`config.mk`:
```
export PLATFORM = asap7
export DESIGN_NAME = hs_rr_arbiter
export DESIGN_NICKNAME = d
export VERILOG_FILES = /design/src/rtl/hs_rr_arbiter.sv
export SDC_FILE = /design/constraint.sdc
export NUM_CORES = 1
export LEC_CHECK = 0
export BUFFER_PORTS_ARGS = -buffer_cell BUFx3_ASAP7_75t_R
export CAP_MARGIN = 20
export CORE_MARGIN = 0.5
export CORE_UTILIZATION = 41
export CORNER = TC
export CTS_CLUSTER_DIAMETER = 25
export DETAILED_ROUTE_END_ITERATION = 7
export PLACE_DENSITY_LB_ADDON = 0.08
export SLEW_MARGIN = 40
export SYNTH_ARGS = -nofsm -noshare
export SYNTH_HDL_FRONTEND = slang
export SYNTH_SLANG_ARGS = --single-unit
```
`constraint.sdc`:
```
# times in ps, capacitances in fF
create_clock -name clk -period 287 [get_ports clk]
set_input_delay 14.35 -clock clk [delete_from_list [all_inputs] [get_ports clk]]
set_output_delay 14.35 -clock clk [all_outputs]
set_load 1 [all_outputs]
```
`src/rtl/hs_rr_arbiter.sv`:
```
// hs_rr_arbiter
// N-way round-robin packet arbiter. It merges N upstream ready/valid streams
// into one downstream stream. A grant lasts for a whole packet, which ends on
// the beat that has last set. After each packet there is one idle cycle, and
// the arbiter re-arbitrates in that cycle.
//
// Optional feature macro: ARB_OUT_REG_EN
//   undefined : the output path is combinational from the granted requester,
//               so a beat reaches the downstream port in the same cycle.
//   defined   : the output comes from a 2-entry registered skid buffer.
//               Upstream ready is a registered not-full flag.
//
// state | meaning
// ------+---------------------------------------------------------------
// IDLE  | no grant; searches ptr+1, ptr+2, ... for a valid requester
// GRANT | requester gnt owns the output until its last beat fires
module hs_rr_arbiter #(
    parameter int WIDTH = 32,
    parameter int N     = 4,
    parameter int IDW   = $clog2(N)
) (
    input  logic               clk,
    input  logic               rst_n,
    input  logic [N*WIDTH-1:0] req_data,
    input  logic [N-1:0]       req_valid,
    input  logic [N-1:0]       req_last,
    output logic [N-1:0]       req_ready,
    output logic [WIDTH-1:0]   data_out,
    output logic [IDW-1:0]     id_out,
    output logic               last_out,
    output logic               valid_down_out,
    input  logic               ready_down_in,
    output logic               busy
);

    typedef enum logic {
        IDLE  = 1'b0,
        GRANT = 1'b1
    } state_t;

    // ptr resets to the last index, so requester 0 is searched first
    localparam logic [IDW-1:0] PTR_RST = IDW'(N - 1);

    state_t           state;
    logic [IDW-1:0]   gnt;
    logic [IDW-1:0]   ptr;
    logic [IDW-1:0]   pick;
    logic [IDW-1:0]   pick_hi;
    logic [IDW-1:0]   pick_lo;
    logic             found_hi;
    logic             found_lo;
    logic             any_valid;
    logic             in_grant;
    logic             up_ready;
    logic             up_fire;
    logic [WIDTH-1:0] sel_data;
    logic             sel_valid;
    logic             sel_last;

    assign in_grant = (state == GRANT);
    assign busy     = in_grant;

    // Round-robin search. The lowest valid index above ptr wins. If there is
    // none, the search wraps and the lowest valid index at or below ptr wins.
    always_comb begin
        pick_hi  = '0;
        pick_lo  = '0;
        found_hi = 1'b0;
        found_lo = 1'b0;
        for (int i = N - 1; i >= 0; i--) begin
            if (req_valid[i]) begin
                if (IDW'(i) > ptr) begin
                    pick_hi  = IDW'(i);
                    found_hi = 1'b1;
                end else begin
                    pick_lo  = IDW'(i);
                    found_lo = 1'b1;
                end
            end
        end
        any_valid = found_hi | found_lo;
        pick      = found_hi ? pick_hi : pick_lo;
    end

    // Select the granted requester's data, valid and last
    always_comb begin
        sel_data  = '0;
        sel_valid = 1'b0;
        sel_last  = 1'b0;
        for (int i = 0; i < N; i++) begin
            if (gnt == IDW'(i)) begin
                sel_data  = req_data[i*WIDTH +: WIDTH];
                sel_valid = req_valid[i];
                sel_last  = req_last[i];
            end
        end
    end

    // Only the granted requester sees ready; everyone else is held off
    always_comb begin
        req_ready = '0;
        for (int i = 0; i < N; i++) begin
            req_ready[i] = in_grant && (gnt == IDW'(i)) && up_ready;
        end
    end

    assign up_fire = in_grant && sel_valid && up_ready;

    // Arbitration FSM: grant on a valid request; release on the last-beat fire
    always_ff @(posedge clk or negedge rst_n) begin
        if (!rst_n) begin
            state <= IDLE;
            gnt   <= '0;
            ptr   <= PTR_RST;
        end else begin
            case (state)
                IDLE: begin
                    if (any_valid) begin
                        gnt   <= pick;
                        state <= GRANT;
                    end
                end
                GRANT: begin
                    if (up_fire && sel_last) begin
                        ptr   <= gnt;
                        state <= IDLE;
                    end
                end
                default: state <= IDLE;
            endcase
        end
    end

`ifdef ARB_OUT_REG_EN
    logic [1:0]       count;
    logic [1:0]       count_nx;
    logic             not_full_q;
    logic             push;
    logic             pop;
    logic [WIDTH-1:0] e0_data;
    logic [WIDTH-1:0] e1_data;
    logic [IDW-1:0]   e0_id;
    logic [IDW-1:0]   e1_id;
    logic             e0_last;
    logic             e1_last;

    // Ready is registered so that upstream never sees a combinational path
    // from ready_down_in. The flag tracks the next occupancy.
    assign up_ready = not_full_q;
    assign push     = up_fire;
    assign pop      = (count != 2'd0) && ready_down_in;

    // Occupancy after this cycle's push and pop
    always_comb begin
        count_nx = count;
        if (push && !pop) begin
            count_nx = count + 2'd1;
        end else if (!push && pop) begin
            count_nx = count - 2'd1;
        end
    end

    // Skid buffer: e0 is the head entry, e1 holds the overflow beat
    always_ff @(posedge clk or negedge rst_n) begin
        if (!rst_n) begin
            count      <= 2'd0;
            not_full_q <= 1'b1;
            e0_data    <= '0;
            e0_id      <= '0;
            e0_last    <= 1'b0;
            e1_data    <= '0;
            e1_id      <= '0;
            e1_last    <= 1'b0;
        end else begin
            count      <= count_nx;
            not_full_q <= (count_nx != 2'd2);
            if (push && ((count == 2'd0) || ((count == 2'd1) && pop))) begin
                e0_data <= sel_data;
                e0_id   <= gnt;
                e0_last <= sel_last;
            end else if (push && (count == 2'd1)) begin
                e1_data <= sel_data;
                e1_id   <= gnt;
                e1_last <= sel_last;
            end else if (pop && (count == 2'd2)) begin
                e0_data <= e1_data;
                e0_id   <= e1_id;
                e0_last <= e1_last;
            end
        end
    end

    assign data_out       = e0_data;
    assign id_out         = e0_id;
    assign last_out       = e0_last;
    assign valid_down_out = (count != 2'd0);
`else
    // Zero-latency pass-through; outputs are forced to zero outside GRANT
    assign up_ready       = ready_down_in;
    assign valid_down_out = in_grant && sel_valid;
    assign data_out       = in_grant ? sel_data : '0;
    assign id_out         = in_grant ? gnt : '0;
    assign last_out       = in_grant && sel_last;
`endif

endmodule

```
==> report_table.html, run 1 <==
<table>
<tr><th>Metric</th><th>Value</th></tr>
<tr><th colspan="2">Routing</th></tr>
<tr><td>Number of DRC markers after the initial detailed-route iteration</td><td>76</td></tr>
<tr><td>DRC violation count after routing</td><td>0</td></tr>
<tr><td>Routed vias/inst</td><td>6.21</td></tr>
<tr><td>Per-cell routed wire length</td><td>1.59 µm</td></tr>
<tr><td>Routed Antenna Nets</td><td>0</td></tr>
<tr><td>Number of search-and-repair iterations in the first detailed-routing pass</td><td>3</td></tr>
<tr><td>Final wirelength</td><td>just over 800 µm</td></tr>
<tr><td>Via Count</td><td>3166</td></tr>
<tr><th colspan="2">Finish</th></tr>
<tr><td>Fin area</td><td>44.7 µm²</td></tr>
<tr><td>Non-filler cells in the finished layout</td><td>510</td></tr>
<tr><td>N_diodes</td><td>0</td></tr>
<tr><td>Fill cell count</td><td>359</td></tr>
<tr><td>Total number of nets in the final design</td><td>between 500 and 600</td></tr>
<tr><td>Ratio of cells with drive above 1 in the final layout</td><td>between 70% and 80%</td></tr>
<tr><td>Growth of design area from synthesis to finish</td><td>72.6%</td></tr>
<tr><th colspan="2">Timing</th></tr>
<tr><td>Tmin final</td><td>283 ps</td></tr>
<tr><td>Highest attainable clock frequency</td><td>3.53 GHz</td></tr>
<tr><td>Share of the cycle needed by the critical path after routing</td><td>98.6%</td></tr>
<tr><td>Final setup slack of the worst path</td><td>4.03 ps</td></tr>
<tr><td>Post-route setup TNS</td><td>0 ps</td></tr>
<tr><td>Tightest Pin Transition</td><td>between 70 and 80 ps</td></tr>
<tr><td>Worst clock skew</td><td>about 2.3 ps</td></tr>
<tr><td>Unrepaired setup endpoints after global routing</td><td>true</td></tr>
<tr><td>Hold violation count in the final report</td><td>0</td></tr>
<tr><td>Number of setup violations in the final report</td><td>0</td></tr>
<tr><td>Worst rel slew slack</td><td>78.0%</td></tr>
<tr><td>Pins over their slew limit</td><td>0</td></tr>
<tr><th colspan="2">Yosys</th></tr>
<tr><td>Total of warnings raised by yosys</td><td>1</td></tr>
<tr><td>Post-synthesis sequential element count</td><td>5</td></tr>
<tr><td>Sequential cell area fraction in the yosys report</td><td>under 10%</td></tr>
<tr><td>List of most frequent post-synthesis cells</td><td>AND2x2_ASAP7_75t_R (71), AO21x1_ASAP7_75t_R (70), OA211x2_ASAP7_75t_R (37)</td></tr>
<tr><td>Async set-or-reset flop fraction in the synthesized netlist</td><td>between 90% and 100%</td></tr>
<tr><td>Top post-synthesis cells by area</td><td>AND2x2_ASAP7_75t_R (24%), AO21x1_ASAP7_75t_R (24%), OA211x2_ASAP7_75t_R (17%)</td></tr>
<tr><td>Cell area after synthesis</td><td>25.9 µm²</td></tr>
<tr><td>Fraction of post-synthesis cell area in the top cell type by area</td><td>approximately a quarter</td></tr>
<tr><td>Cell with the most instances after synthesis</td><td>AND2x2_ASAP7_75t_R</td></tr>
<tr><td>Commonest register cell after synthesis</td><td>DFFASRHQNx1_ASAP7_75t_R</td></tr>
<tr><td>Count of cell types in the netlist</td><td>22</td></tr>
<tr><td>Mean instance size in the synthesized netlist</td><td>0.0959 µm²</td></tr>
<tr><td>Post-synthesis cell count</td><td>270</td></tr>
<tr><td>Leading area contributor after synthesis</td><td>AND2x2_ASAP7_75t_R</td></tr>
<tr><th colspan="2">Status</th></tr>
<tr><td>Run status</td><td>finished clean</td></tr>
<tr><th colspan="2">Place</th></tr>
<tr><td>Port bufs</td><td>179</td></tr>
<tr><td>Post-place instance area</td><td>between 40 and 50 µm²</td></tr>
<tr><td>Last weighted congestion value of the routability-driven placer</td><td>0.544</td></tr>
<tr><td>Setup Slack @ Placement</td><td>14.5 ps</td></tr>
<tr><td>Hpwl dp</td><td>641 µm</td></tr>
<tr><td>Inst Count DP</td><td>499</td></tr>
<tr><th colspan="2">Setup path</th></tr>
<tr><td>Worst reg2reg path startpoint</td><td>gnt[1]</td></tr>
<tr><td>Data arrival time of the critical path</td><td>269 ps</td></tr>
<tr><td>Critical Path End Type</td><td>primary output</td></tr>
<tr><td>Required time at the worst-slack endpoint</td><td>273 ps</td></tr>
<tr><td>R2r setup slk</td><td>23 ps</td></tr>
<tr><td>Startpoint type of the worst setup path</td><td>flip-flop</td></tr>
<tr><td>CP max FO</td><td>25</td></tr>
<tr><td>Reg-to-reg critical path endpoint</td><td>ptr[1]</td></tr>
<tr><td>Crit Path Category</td><td>reg2out</td></tr>
<tr><td>Count of cells along the worst register-to-register path</td><td>7</td></tr>
<tr><th colspan="2">Pwr</th></tr>
<tr><td>Switching share of power</td><td>35.3%</td></tr>
<tr><td>IR drop worst, VDD</td><td>5680 µV</td></tr>
<tr><td>Clock network fraction of total power</td><td>under 10%</td></tr>
<tr><td>P_int</td><td>0.644 mW</td></tr>
<tr><td>Static power due to leakage</td><td>approximately 44 nW</td></tr>
<tr><td>Net load switching power</td><td>0.351 mW</td></tr>
<tr><td>Share of power burned in combinational logic</td><td>~92%</td></tr>
<tr><td>Pwr/cell area</td><td>22300 nW/µm²</td></tr>
<tr><td>Part of the power in registers</td><td>under 10%</td></tr>
<tr><th colspan="2">Floorplanning</th></tr>
<tr><td>Number of I/O pins</td><td>180</td></tr>
<tr><td>Area of the placeable core</td><td>61.7 µm²</td></tr>
<tr><td>Starting Density</td><td>approximately two fifths</td></tr>
<tr><td>Number of core rows</td><td>29</td></tr>
<tr><td>Die Ht</td><td>8.94 µm</td></tr>
<tr><td>Total Die Area</td><td>about 80 µm²</td></tr>
<tr><td>Die extent in x</td><td>between 8 and 9 µm</td></tr>
<tr><th colspan="2">CTS</th></tr>
<tr><td>Number of buffers added by the clock tree synthesis step</td><td>3</td></tr>
<tr><td>Sink Count</td><td>5</td></tr>
<tr><td>Clock insertion delay at the later pin of the skew report</td><td>37 ps</td></tr>
<tr><td>Clock tree from TritonCTS</td><td>done</td></tr>
<tr><td>Clock transition at the registers of the reported paths</td><td>about 14 ps</td></tr>
<tr><td>H-tree lvl count</td><td>1</td></tr>
<tr><td>CTS Root Cell</td><td>BUFx2_ASAP7_75t_R</td></tr>
<tr><td>Clk buf depth</td><td>2</td></tr>
<tr><th colspan="2">GRT</th></tr>
<tr><td>Overall routing resource usage</td><td>between 10% and 20%</td></tr>
<tr><td>Maximum number of pins on one net before global-route repair</td><td>36</td></tr>
<tr><td>Remaining global-route overflow</td><td>0</td></tr>
<tr><td>Vias in the first global route</td><td>2968</td></tr>
<tr><td>First-pass GRT wire length</td><td>1230 µm</td></tr>
<tr><th colspan="2">Min path</th></tr>
<tr><td>Cell depth of the worst hold path</td><td>3</td></tr>
<tr><td>Start point of the worst hold path</td><td>req_valid[2]</td></tr>
<tr><td>Hold path endpoint</td><td>gnt[0]</td></tr>
<tr><td>Kind of path behind the tightest hold check</td><td>in2reg</td></tr>
<tr><th colspan="2">Job</th></tr>
<tr><td>Number of maximum-capacitance constraint violations</td><td>0</td></tr>
</table>
## area by class of cell
cell class	instances	area, µm²	share of cell area (%)
multi-input combinational	231	21.8	48.8
clock buffer	4	0.423	0.947
timing repair buffer	199	18.2	40.7
tap	58	1.69	3.79
inverter	8	0.423	0.947
sequential	5	1.90	4.24
tie	5	0.219	0.490
## what timing repair did
action / CTS / global route
setup endpoints to repair: 33 / 32
hold buffers: 2 / 1
cloned: 0 / 1
resized for setup: 9 / 15
setup buffers: 2 / 2
endpoints found under the hold margin: 5 / 2
pin swaps: 0 / 0
## flip-flops by register name, summed over array words and instances (netlist names)
signal,cells
busy,1
gnt,2
ptr,2
## worst max-delay path: stages, from the launching register on
cell	delay, ps
DFFASRHQNx1_ASAP7_75t_R	59
BUFx6f_ASAP7_75t_R	28
BUFx12f_ASAP7_75t_R	24
AND2x2_ASAP7_75t_R	23
AO21x1_ASAP7_75t_R	21
OR2x2_ASAP7_75t_R	22
OA211x2_ASAP7_75t_R	34
BUFx3_ASAP7_75t_R	19
## placed cells by master (no fill, tap or decap), types with 2 or more instances in the layout
cell type,count
BUFx3_ASAP7_75t_R,186
AND2x2_ASAP7_75t_R,69
AO21x1_ASAP7_75t_R,69
OA211x2_ASAP7_75t_R,37
OR2x2_ASAP7_75t_R,34
INVx1_ASAP7_75t_R,6
BUFx2_ASAP7_75t_R,6
AND3x1_ASAP7_75t_R,5
DFFASRHQNx1_ASAP7_75t_R,5
TIEHIx1_ASAP7_75t_R,5
BUFx6f_ASAP7_75t_R,4
OA21x2_ASAP7_75t_R,3
BUFx12f_ASAP7_75t_R,3
AND2x4_ASAP7_75t_R,2
AOI21x1_ASAP7_75t_R,2
BUFx4f_ASAP7_75t_R,2
## stage by stage
stage	hold slack [ps]	total power, mW	util, %
floorplan	-12.3	0.649	-
global placement	8.22	0.904	69.3
detailed placement	8.58	0.910	69.3
CTS	0.185	0.959	70.6
global route	10.2	1.03	72.3
finish	11.8	0.994	72.3
## routing by layer
layer | routed length (µm) | vias to the layer above | global-route usage, %
M1 | - | 1298 | -
M2 | 249 | 1512 | 24.3
M3 | 365 | 259 | 22.9
M4 | 130 | 97 | 4.95
M5 | 64 | 0 | 4.94
M6 | 0 | 0 | 0
M7 | 0 | - | 0
## cell families after synthesis
group,after synthesis,synth area share [%]
flops,5,7.32
compound gates,116,44.4
simple gates,115,39.4
buf+inv,33,8.73
other cells,1,0.169
## worst max-delay path by stage
stage	start	end	slack (ps)
detailed placement	gnt[1]	ptr[0]	15
CTS	gnt[1]	data_out[15]	2
global route	gnt[1]	last_out	-4
global placement	gnt[1]	ptr[0]	19
finish	gnt[1]	data_out[13]	4
floorplan	gnt[1]	ptr[0]	44
## power groups by stage
stage / registers, mW / logic (mW) / clock network (mW)
6_report: 0.0474 / 0.912 / 0.0347
5_1_grt: 0.0480 / 0.949 / 0.0364
4_1_cts: 0.0473 / 0.877 / 0.0346
3_5_place_dp: 0.0503 / 0.859 / 0
3_3_place_gp: 0.0500 / 0.854 / 0
2_1_floorplan: 0.0477 / 0.602 / 0
Power figures use the tool's default switching activity.
==> run 2: changes to the inputs <==
--- a/config.mk
+++ b/config.mk
@@ -12,7 +12,7 @@
 export CORNER = TC
 export CTS_CLUSTER_DIAMETER = 25
 export DETAILED_ROUTE_END_ITERATION = 7
-export PLACE_DENSITY_LB_ADDON = 0.08
+export PLACE_DENSITY = 0.83
 export SLEW_MARGIN = 40
 export SYNTH_ARGS = -nofsm -noshare
 export SYNTH_HDL_FRONTEND = slang
==> report_table.html, run 2 (synthesized netlist as in run 1, its figures left out) <==
<table>
<tr><th>Metric</th><th>Value</th></tr>
<tr><th colspan="2">Status</th></tr>
<tr><td>Run status</td><td>finished, violations left (was finished clean)</td></tr>
<tr><td>Violations in the final reports</td><td>negative setup slack</td></tr>
<tr><th colspan="2">Setup path</th></tr>
<tr><td>Crit Path Category</td><td>reg2out (unchanged)</td></tr>
<tr><td>Reg-to-reg critical path endpoint</td><td>ptr[1] (unchanged)</td></tr>
<tr><td>Required time at the worst-slack endpoint</td><td>273 ps (about the same)</td></tr>
<tr><td>Critical Path End Type</td><td>primary output (unchanged)</td></tr>
<tr><td>Buf+Inv Stages, Crit Path</td><td>3 (unchanged)</td></tr>
<tr><td>Startpoint type of the worst setup path</td><td>flip-flop (unchanged)</td></tr>
<tr><td>CP max FO</td><td>13 (was 25)</td></tr>
<tr><td>Count of cells along the worst register-to-register path</td><td>7 (unchanged)</td></tr>
<tr><td>Slowest stage delay, CP</td><td>64 ps (was 59 ps)</td></tr>
<tr><td>Critical Path Slowest Stage Cell</td><td>DFFASRHQNx1_ASAP7_75t_R (unchanged)</td></tr>
<tr><td>Family with the most delay on the worst path</td><td>buffers and inverters (unchanged)</td></tr>
<tr><td>Cell-by-cell trace of the critical path</td><td>BUFx6f &gt; BUFx12f &gt; AND2x2 &gt; AO21x1 &gt; OR2x2 &gt; OA211x2 &gt; BUFx3 (unchanged)</td></tr>
<tr><td>Worst reg2reg path startpoint</td><td>gnt[1] (unchanged)</td></tr>
<tr><td>Data arrival time of the critical path</td><td>275 ps (was 269 ps)</td></tr>
<tr><td>R2r setup slk</td><td>16 ps (was 23 ps)</td></tr>
<tr><th colspan="2">Timing</th></tr>
<tr><td>Final setup slack of the worst path</td><td>-1.98 ps (was 4.03 ps)</td></tr>
<tr><td>Post-route worst hold slack</td><td>1.76 ps (was 11.8 ps)</td></tr>
<tr><td>Worst rel slew slack</td><td>74.0% (was 78.0%)</td></tr>
<tr><td>Worst clock skew</td><td>1.37 ps (was 2.26 ps)</td></tr>
<tr><td>Tmin final</td><td>289 ps (was 283 ps)</td></tr>
<tr><td>Share of the cycle needed by the critical path after routing</td><td>101% (was 98.6%)</td></tr>
<tr><td>Number of setup violations in the final report</td><td>19 (was 0)</td></tr>
<tr><td>Tightest Pin Transition</td><td>83.1 ps (was 70.4 ps)</td></tr>
<tr><td>Pins over their slew limit</td><td>0 (unchanged)</td></tr>
<tr><td>Hold violation count in the final report</td><td>0 (unchanged)</td></tr>
<tr><td>Highest attainable clock frequency</td><td>3.46 GHz (was 3.53 GHz)</td></tr>
<tr><td>Unrepaired setup endpoints after global routing</td><td>true (unchanged)</td></tr>
<tr><th colspan="2">GRT</th></tr>
<tr><td>Maximum number of pins on one net before global-route repair</td><td>36 (unchanged)</td></tr>
<tr><td>First-pass GRT wire length</td><td>1340 µm (was 1230 µm)</td></tr>
<tr><td>Remaining global-route overflow</td><td>0 (unchanged)</td></tr>
<tr><td>Overall routing resource usage</td><td>12.9% (was 11.7%)</td></tr>
<tr><td>Vias in the first global route</td><td>3222 (was 2968)</td></tr>
<tr><th colspan="2">CTS</th></tr>
<tr><td>Number of buffers added by the clock tree synthesis step</td><td>3 (unchanged)</td></tr>
<tr><td>Clock tree from TritonCTS</td><td>done (unchanged)</td></tr>
<tr><td>H-tree lvl count</td><td>1 (unchanged)</td></tr>
<tr><td>Clock insertion delay at the later pin of the skew report</td><td>36 ps (was 37 ps)</td></tr>
<tr><td>Clk buf depth</td><td>2 (unchanged)</td></tr>
<tr><td>CTS Root Cell</td><td>BUFx2_ASAP7_75t_R (unchanged)</td></tr>
<tr><td>Sink Count</td><td>5 (unchanged)</td></tr>
<tr><td>Clock transition at the registers of the reported paths</td><td>13 ps (was 14 ps)</td></tr>
<tr><th colspan="2">Place</th></tr>
<tr><td>Setup Slack @ Placement</td><td>19.8 ps (was 14.5 ps)</td></tr>
<tr><td>Port bufs</td><td>179 (unchanged)</td></tr>
<tr><td>Hpwl dp</td><td>678 µm (was 641 µm)</td></tr>
<tr><td>Last weighted congestion value of the routability-driven placer</td><td>0.544 (about the same)</td></tr>
<tr><th colspan="2">Routing</th></tr>
<tr><td>Final wirelength</td><td>875 µm (was 810 µm)</td></tr>
<tr><td>Routed Antenna Nets</td><td>0 (unchanged)</td></tr>
<tr><td>Via Count</td><td>3264 (was 3166)</td></tr>
<tr><td>Per-cell routed wire length</td><td>1.71 µm (was 1.59 µm)</td></tr>
<tr><td>Number of DRC markers after the initial detailed-route iteration</td><td>35 (was 76)</td></tr>
<tr><td>Number of search-and-repair iterations in the first detailed-routing pass</td><td>2 (was 3)</td></tr>
<tr><td>Routed vias/inst</td><td>6.36 (was 6.21)</td></tr>
<tr><td>DRC violation count after routing</td><td>0 (unchanged)</td></tr>
<tr><th colspan="2">Pwr</th></tr>
<tr><td>Pwr/cell area</td><td>22600 nW/µm² (was 22300 nW/µm²)</td></tr>
<tr><td>IR drop worst, VDD</td><td>5590 µV (was 5680 µV)</td></tr>
<tr><td>Static power due to leakage</td><td>46.3 nW (was 43.7 nW)</td></tr>
<tr><th colspan="2">Floorplanning</th></tr>
<tr><td>Total Die Area</td><td>80.0 µm² (unchanged)</td></tr>
<tr><td>Die Ht</td><td>8.94 µm (unchanged)</td></tr>
<tr><td>Number of I/O pins</td><td>180 (unchanged)</td></tr>
<tr><td>Starting Density</td><td>41.9% (unchanged)</td></tr>
<tr><td>Number of core rows</td><td>29 (unchanged)</td></tr>
<tr><td>Die extent in x</td><td>8.94 µm (unchanged)</td></tr>
<tr><td>Area of the placeable core</td><td>61.7 µm² (unchanged)</td></tr>
<tr><th colspan="2">Finish</th></tr>
<tr><td>Final design utilization</td><td>74.9% (was 72.3%)</td></tr>
<tr><td>Commonest non-fill, non-tap cells in the layout</td><td>BUFx3_ASAP7_75t_R (186), AO21x1_ASAP7_75t_R (69), AND2x2_ASAP7_75t_R (55) (was BUFx3_ASAP7_75t_R (186), AND2x2_ASAP7_75t_R (69), AO21x1_ASAP7_75t_R (69))</td></tr>
<tr><td>Ratio of cells with drive above 1 in the final layout</td><td>78.0% (was 78.1%)</td></tr>
<tr><td>N_diodes</td><td>0 (unchanged)</td></tr>
<tr><td>Total number of nets in the final design</td><td>595 (was 592)</td></tr>
<tr><td>Growth of design area from synthesis to finish</td><td>78.8% (was 72.6%)</td></tr>
<tr><td>Most frequent standard cell in the layout excluding fill and tap cells</td><td>BUFx3_ASAP7_75t_R (unchanged)</td></tr>
<tr><th colspan="2">Min path</th></tr>
<tr><td>Kind of path behind the tightest hold check</td><td>in2async (was in2reg)</td></tr>
<tr><th colspan="2">Job</th></tr>
<tr><td>Number of maximum-capacitance constraint violations</td><td>0 (unchanged)</td></tr>
</table>
-- run 2: cell types whose count changed in the layout (fill, tap and decap cells not counted) --
| cell | previous run | this run |
|---|---|---|
| BUFx4f_ASAP7_75t_R | 2 | 1 |
| INVx2_ASAP7_75t_R | 1 | 0 |
| BUFx10_ASAP7_75t_R | 1 | 0 |
| BUFx12f_ASAP7_75t_R | 3 | 6 |
| INVx1_ASAP7_75t_R | 6 | 7 |
| AND2x2_ASAP7_75t_R | 69 | 55 |
| AND2x4_ASAP7_75t_R | 2 | 16 |
| BUFx6f_ASAP7_75t_R | 4 | 6 |
| INVx8_ASAP7_75t_R | 0 | 1 |
| INVx5_ASAP7_75t_R | 1 | 0 |
-- run 2: worst max path at each step --
stage / from / slack (ps) / cells past startpoint / to
2_1_floorplan: gnt[1] / 44 / 6 / ptr[0]
5_1_grt: gnt[1] / -8 / 7 / last_out
4_1_cts: gnt[1] / -1 / 7 / last_out
3_5_place_dp: gnt[1] / 20 / 7 / data_out[21]
6_report: gnt[1] / -2 / 7 / data_out[25]
3_3_place_gp: gnt[1] / 23 / 7 / data_out[16]
-- run 2: power by group --
part | internal (mW) | switching [mW] | total (mW)
sequential | 0.0347 | 0.0118 | 0.0465
clock | 0.0139 | 0.00891 | 0.0229
combinational | 0.628 | 0.350 | 0.978
total | 0.677 | 0.371 | 1.05
-- run 2: final cells by class --
class / instances / area, µm²
Sequential cell: 5 / 1.90
Tap cell: 58 / 1.69
Tie cell: 5 / 0.219
Multi-Input combinational cell: 231 / 22.6
Fill cell: 398 / 15.5
Clock buffer: 4 / 0.292
Timing Repair Buffer: 202 / 19.1
Inverter: 8 / 0.452
-- run 2: repair_timing --
action	CTS	global route
gates resized for setup	28	21
setup endpoints to repair	30	34
endpoints found under the hold margin	5	0
setup buffers	5	1
gates cloned	0	3
hold buffers	2	0
pin swaps	3	17
-- run 2: metal layers --
metal	global-route usage, %	up-vias	wire length, µm
M1	-	1304	-
M2	25.3	1569	248
M3	26.9	300	398
M4	5.42	91	159
M5	4.94	0	68
M6	0	0	0
M7	0	-	0
-- run 2: through the flow --
step                total power [mW]  instances  instance area, µm²  TNS, ps
floorplan                      0.649        274                26.1        0
global placement               0.913        499                42.9        0
detailed placement             0.918        499                42.9        0
CTS                             1.01        510                45.0    -2.27
global route                    1.09        513                46.3     -216
finish                          1.05        513                46.3    -15.7
-- run 2: worst min-delay path, cell delays in order --
cell and delay [ps]:
BUFx2_ASAP7_75t_R 13, BUFx3_ASAP7_75t_R 15, BUFx2_ASAP7_75t_R 24
==> run 3: changes to the inputs <==
--- a/config.mk
+++ b/config.mk
@@ -12,7 +12,9 @@
 export CORNER = TC
 export CTS_CLUSTER_DIAMETER = 25
 export DETAILED_ROUTE_END_ITERATION = 7
+export MAX_ROUTING_LAYER = M5
 export PLACE_DENSITY = 0.83
+export SETUP_SLACK_MARGIN = 40.0
 export SLEW_MARGIN = 40
 export SYNTH_ARGS = -nofsm -noshare
 export SYNTH_HDL_FRONTEND = slang
==> report_table.html, run 3 (synthesized netlist as in run 1, its figures left out) <==
<table>
<tr><th>Metric</th><th>Value</th></tr>
<tr><th colspan="2">Timing</th></tr>
<tr><td>Tightest Pin Transition</td><td>79.7 ps (was 83.1 ps)</td></tr>
<tr><td>Worst rel slew slack</td><td>75.1% (was 74.0%)</td></tr>
<tr><td>Pins over their slew limit</td><td>0 (unchanged)</td></tr>
<tr><td>Share of the cycle needed by the critical path after routing</td><td>103% (was 101%)</td></tr>
<tr><td>Tmin final</td><td>296 ps (was 289 ps)</td></tr>
<tr><td>Unrepaired setup endpoints after global routing</td><td>true (unchanged)</td></tr>
<tr><td>Post-route setup TNS</td><td>-224 ps (was -15.7 ps)</td></tr>
<tr><td>Final setup slack of the worst path</td><td>-8.60 ps (was -1.98 ps)</td></tr>
<tr><td>Highest attainable clock frequency</td><td>3.38 GHz (was 3.46 GHz)</td></tr>
<tr><td>Worst clock skew</td><td>1.85 ps (was 1.37 ps)</td></tr>
<tr><td>Hold violation count in the final report</td><td>0 (unchanged)</td></tr>
<tr><td>Number of setup violations in the final report</td><td>34 (was 19)</td></tr>
<tr><th colspan="2">Finish</th></tr>
<tr><td>Commonest non-fill, non-tap cells in the layout</td><td>BUFx3_ASAP7_75t_R (188), AND2x2_ASAP7_75t_R (70), AO21x1_ASAP7_75t_R (69) (was BUFx3_ASAP7_75t_R (186), AO21x1_ASAP7_75t_R (69), AND2x2_ASAP7_75t_R (55))</td></tr>
<tr><td>Growth of design area from synthesis to finish</td><td>71.7% (was 78.8%)</td></tr>
<tr><td>Total number of nets in the final design</td><td>592 (was 595)</td></tr>
<tr><td>Ratio of cells with drive above 1 in the final layout</td><td>77.9% (was 78.0%)</td></tr>
<tr><td>Most frequent standard cell in the layout excluding fill and tap cells</td><td>BUFx3_ASAP7_75t_R (unchanged)</td></tr>
<tr><td>N_diodes</td><td>0 (unchanged)</td></tr>
<tr><th colspan="2">GRT</th></tr>
<tr><td>First-pass GRT wire length</td><td>1320 µm (was 1340 µm)</td></tr>
<tr><td>Maximum number of pins on one net before global-route repair</td><td>36 (unchanged)</td></tr>
<tr><td>Overall routing resource usage</td><td>16.4% (was 12.9%)</td></tr>
<tr><td>Remaining global-route overflow</td><td>0 (unchanged)</td></tr>
<tr><td>Vias in the first global route</td><td>3141 (was 3222)</td></tr>
<tr><th colspan="2">Routing</th></tr>
<tr><td>Per-cell routed wire length</td><td>1.69 µm (was 1.71 µm)</td></tr>
<tr><td>Via Count</td><td>3253 (was 3264)</td></tr>
<tr><td>Routed Antenna Nets</td><td>0 (unchanged)</td></tr>
<tr><td>Final wirelength</td><td>864 µm (was 875 µm)</td></tr>
<tr><td>M3 wirelength from detailed routing</td><td>383 µm (was 398 µm)</td></tr>
<tr><td>Number of DRC markers after the initial detailed-route iteration</td><td>34 (was 35)</td></tr>
<tr><td>DRC violation count after routing</td><td>0 (unchanged)</td></tr>
<tr><td>Sum of routed wire segments on M2</td><td>280 µm (was 248 µm)</td></tr>
<tr><td>Number of search-and-repair iterations in the first detailed-routing pass</td><td>3 (was 2)</td></tr>
<tr><td>Routed vias/inst</td><td>6.38 (was 6.36)</td></tr>
<tr><td>Amount of wire on M4 after detailed routing</td><td>132 µm (was 159 µm)</td></tr>
<tr><th colspan="2">CTS</th></tr>
<tr><td>Clock tree from TritonCTS</td><td>done (unchanged)</td></tr>
<tr><td>Clock transition at the registers of the reported paths</td><td>13 ps (about the same)</td></tr>
<tr><td>H-tree lvl count</td><td>1 (unchanged)</td></tr>
<tr><td>CTS Root Cell</td><td>BUFx2_ASAP7_75t_R (unchanged)</td></tr>
<tr><td>Sink Count</td><td>5 (unchanged)</td></tr>
<tr><td>Number of buffers added by the clock tree synthesis step</td><td>3 (unchanged)</td></tr>
<tr><td>Clock insertion delay at the later pin of the skew report</td><td>36 ps (about the same)</td></tr>
<tr><td>Clk buf depth</td><td>2 (unchanged)</td></tr>
<tr><th colspan="2">Setup path</th></tr>
<tr><td>R2r setup slk</td><td>13 ps (was 16 ps)</td></tr>
<tr><td>Data arrival time of the critical path</td><td>281 ps (was 275 ps)</td></tr>
<tr><td>Cell type with the highest occurrence count on the critical path</td><td>BUFx6f_ASAP7_75t_R</td></tr>
<tr><td>Cell-by-cell trace of the critical path</td><td>BUFx6f &gt; BUFx6f &gt; AND2x2 &gt; AO21x1 &gt; OR2x2 &gt; OA211x2 &gt; BUFx3 (was BUFx6f &gt; BUFx12f &gt; AND2x2 &gt; AO21x1 &gt; OR2x2 &gt; OA211x2 &gt; BUFx3)</td></tr>
<tr><td>Critical Path Slowest Stage Cell</td><td>DFFASRHQNx1_ASAP7_75t_R (unchanged)</td></tr>
<tr><td>Reg-to-reg critical path endpoint</td><td>ptr[1] (unchanged)</td></tr>
<tr><td>Family with the most delay on the worst path</td><td>buffers and inverters (unchanged)</td></tr>
<tr><td>Startpoint type of the worst setup path</td><td>flip-flop (unchanged)</td></tr>
<tr><td>Critical Path End Type</td><td>primary output (unchanged)</td></tr>
<tr><td>Required time at the worst-slack endpoint</td><td>273 ps (about the same)</td></tr>
<tr><td>Count of cells along the worst register-to-register path</td><td>7 (unchanged)</td></tr>
<tr><td>Slowest stage delay, CP</td><td>70 ps (was 64 ps)</td></tr>
<tr><td>Buf+Inv Stages, Crit Path</td><td>3 (unchanged)</td></tr>
<tr><td>Worst reg2reg path startpoint</td><td>gnt[1] (unchanged)</td></tr>
<tr><td>CP max FO</td><td>10 (was 13)</td></tr>
<tr><td>Crit Path Category</td><td>reg2out (unchanged)</td></tr>
<tr><th colspan="2">Floorplanning</th></tr>
<tr><td>Total Die Area</td><td>80.0 µm² (unchanged)</td></tr>
<tr><td>Number of I/O pins</td><td>180 (unchanged)</td></tr>
<tr><td>Die Ht</td><td>8.94 µm (unchanged)</td></tr>
<tr><td>Starting Density</td><td>41.9% (unchanged)</td></tr>
<tr><td>Number of core rows</td><td>29 (unchanged)</td></tr>
<tr><td>Die extent in x</td><td>8.94 µm (unchanged)</td></tr>
<tr><td>Area of the placeable core</td><td>61.7 µm² (unchanged)</td></tr>
<tr><th colspan="2">Pwr</th></tr>
<tr><td>IR drop worst, VDD</td><td>5510 µV (was 5590 µV)</td></tr>
<tr><td>Pwr Total</td><td>0.989 mW (was 1.05 mW)</td></tr>
<tr><td>Static power due to leakage</td><td>43.4 nW (was 46.3 nW)</td></tr>
<tr><td>Pwr/cell area</td><td>22300 nW/µm² (was 22600 nW/µm²)</td></tr>
<tr><th colspan="2">Place</th></tr>
<tr><td>Last weighted congestion value of the routability-driven placer</td><td>0.578 (was 0.544)</td></tr>
<tr><td>Port bufs</td><td>179 (unchanged)</td></tr>
<tr><td>Hpwl dp</td><td>678 µm (about the same)</td></tr>
<tr><th colspan="2">Status</th></tr>
<tr><td>Run status</td><td>finished, violations left (unchanged)</td></tr>
<tr><td>Violations in the final reports</td><td>negative setup slack (unchanged)</td></tr>
<tr><th colspan="2">Min path</th></tr>
<tr><td>Kind of path behind the tightest hold check</td><td>in2async (unchanged)</td></tr>
<tr><th colspan="2">Job</th></tr>
<tr><td>Number of maximum-capacitance constraint violations</td><td>0 (unchanged)</td></tr>
</table>
==> run 3: changes by cell type in the layout (fill, tap and decap cells not counted) <==
| cell | before | now |
|---|---|---|
| AND2x2_ASAP7_75t_R | 55 | 70 |
| AND2x4_ASAP7_75t_R | 16 | 1 |
| BUFx12f_ASAP7_75t_R | 6 | 3 |
| BUFx3_ASAP7_75t_R | 186 | 188 |
| BUFx4f_ASAP7_75t_R | 1 | 0 |
| BUFx6f_ASAP7_75t_R | 6 | 5 |
| INVx3_ASAP7_75t_R | 0 | 1 |
| INVx8_ASAP7_75t_R | 1 | 0 |
==> run 3: worst max-delay path by stage <==
stage                     slack (ps)   start  cells after the start            to
after floorplan                   44  gnt[1]                      6        ptr[0]
after global placement            23  gnt[1]                      7  data_out[24]
after detailed placement          21  gnt[1]                      7  data_out[23]
after CTS                         -8  gnt[1]                      7  data_out[23]
after global routing             -18  gnt[1]                      7   data_out[4]
final                             -9  gnt[1]                      7   data_out[1]
==> run 3: through the flow <==
stage                     util [%]  instance area [µm²]  setup WS, ps  hold slack (ps)  cells
after floorplan                  -                 26.1          43.9            -12.3    274
after global placement        69.5                 42.9          23.5             8.73    499
after detailed placement      69.5                 42.9          21.0             8.61    499
after CTS                     71.0                 43.8         -7.93             1.77    507
after global routing          72.0                 44.4         -17.6            0.817    510
final                         72.0                 44.4         -8.60             1.46    510
==> run 3: report_power, final <==
part | switching (mW) | internal [mW]
registers | 0.0104 | 0.0347
logic | 0.336 | 0.585
clock network | 0.00868 | 0.0139
==> run 3: routing by layer <==
layer / vias up / global-route usage [%] / share of wire, %
M7: - / - / 0
M3: 289 / 24.8 / 44
M4: 100 / 4.37 / 15
M5: 0 / 4.99 / 7.9
M6: 0 / - / 0
M2: 1566 / 27.4 / 32
M1: 1298 / - / -
==> run 3: cell type report <==
type	count	area, µm²
Multi-Input combinational cell	231	21.8
Timing Repair Buffer	199	18.2
Fill cell	364	17.3
Sequential cell	5	1.90
Tap cell	58	1.69
Inverter	8	0.379
Clock buffer	4	0.292
Tie cell	5	0.219
==> run 3: repair_timing <==
item                                   in CTS  in global routing
resized for setup                           9                  5
hold buffers                                2                  0
cloned                                      0                  1
setup buffers                               2                  2
pin swaps                                   1                  3
setup endpoints to repair                  37                 39
endpoints found under the hold margin       5                  0
==> run 3: worst reg2reg max path, stage delays in order (launching register included) <==
cell and delay (ps):
DFFASRHQNx1_ASAP7_75t_R 70, BUFx6f_ASAP7_75t_R 33, BUFx6f_ASAP7_75t_R 23, OR2x2_ASAP7_75t_R 22
OA211x2_ASAP7_75t_R 34, AO21x2_ASAP7_75t_R 33, NAND2x2_ASAP7_75t_R 17, OA21x2_ASAP7_75t_R 24
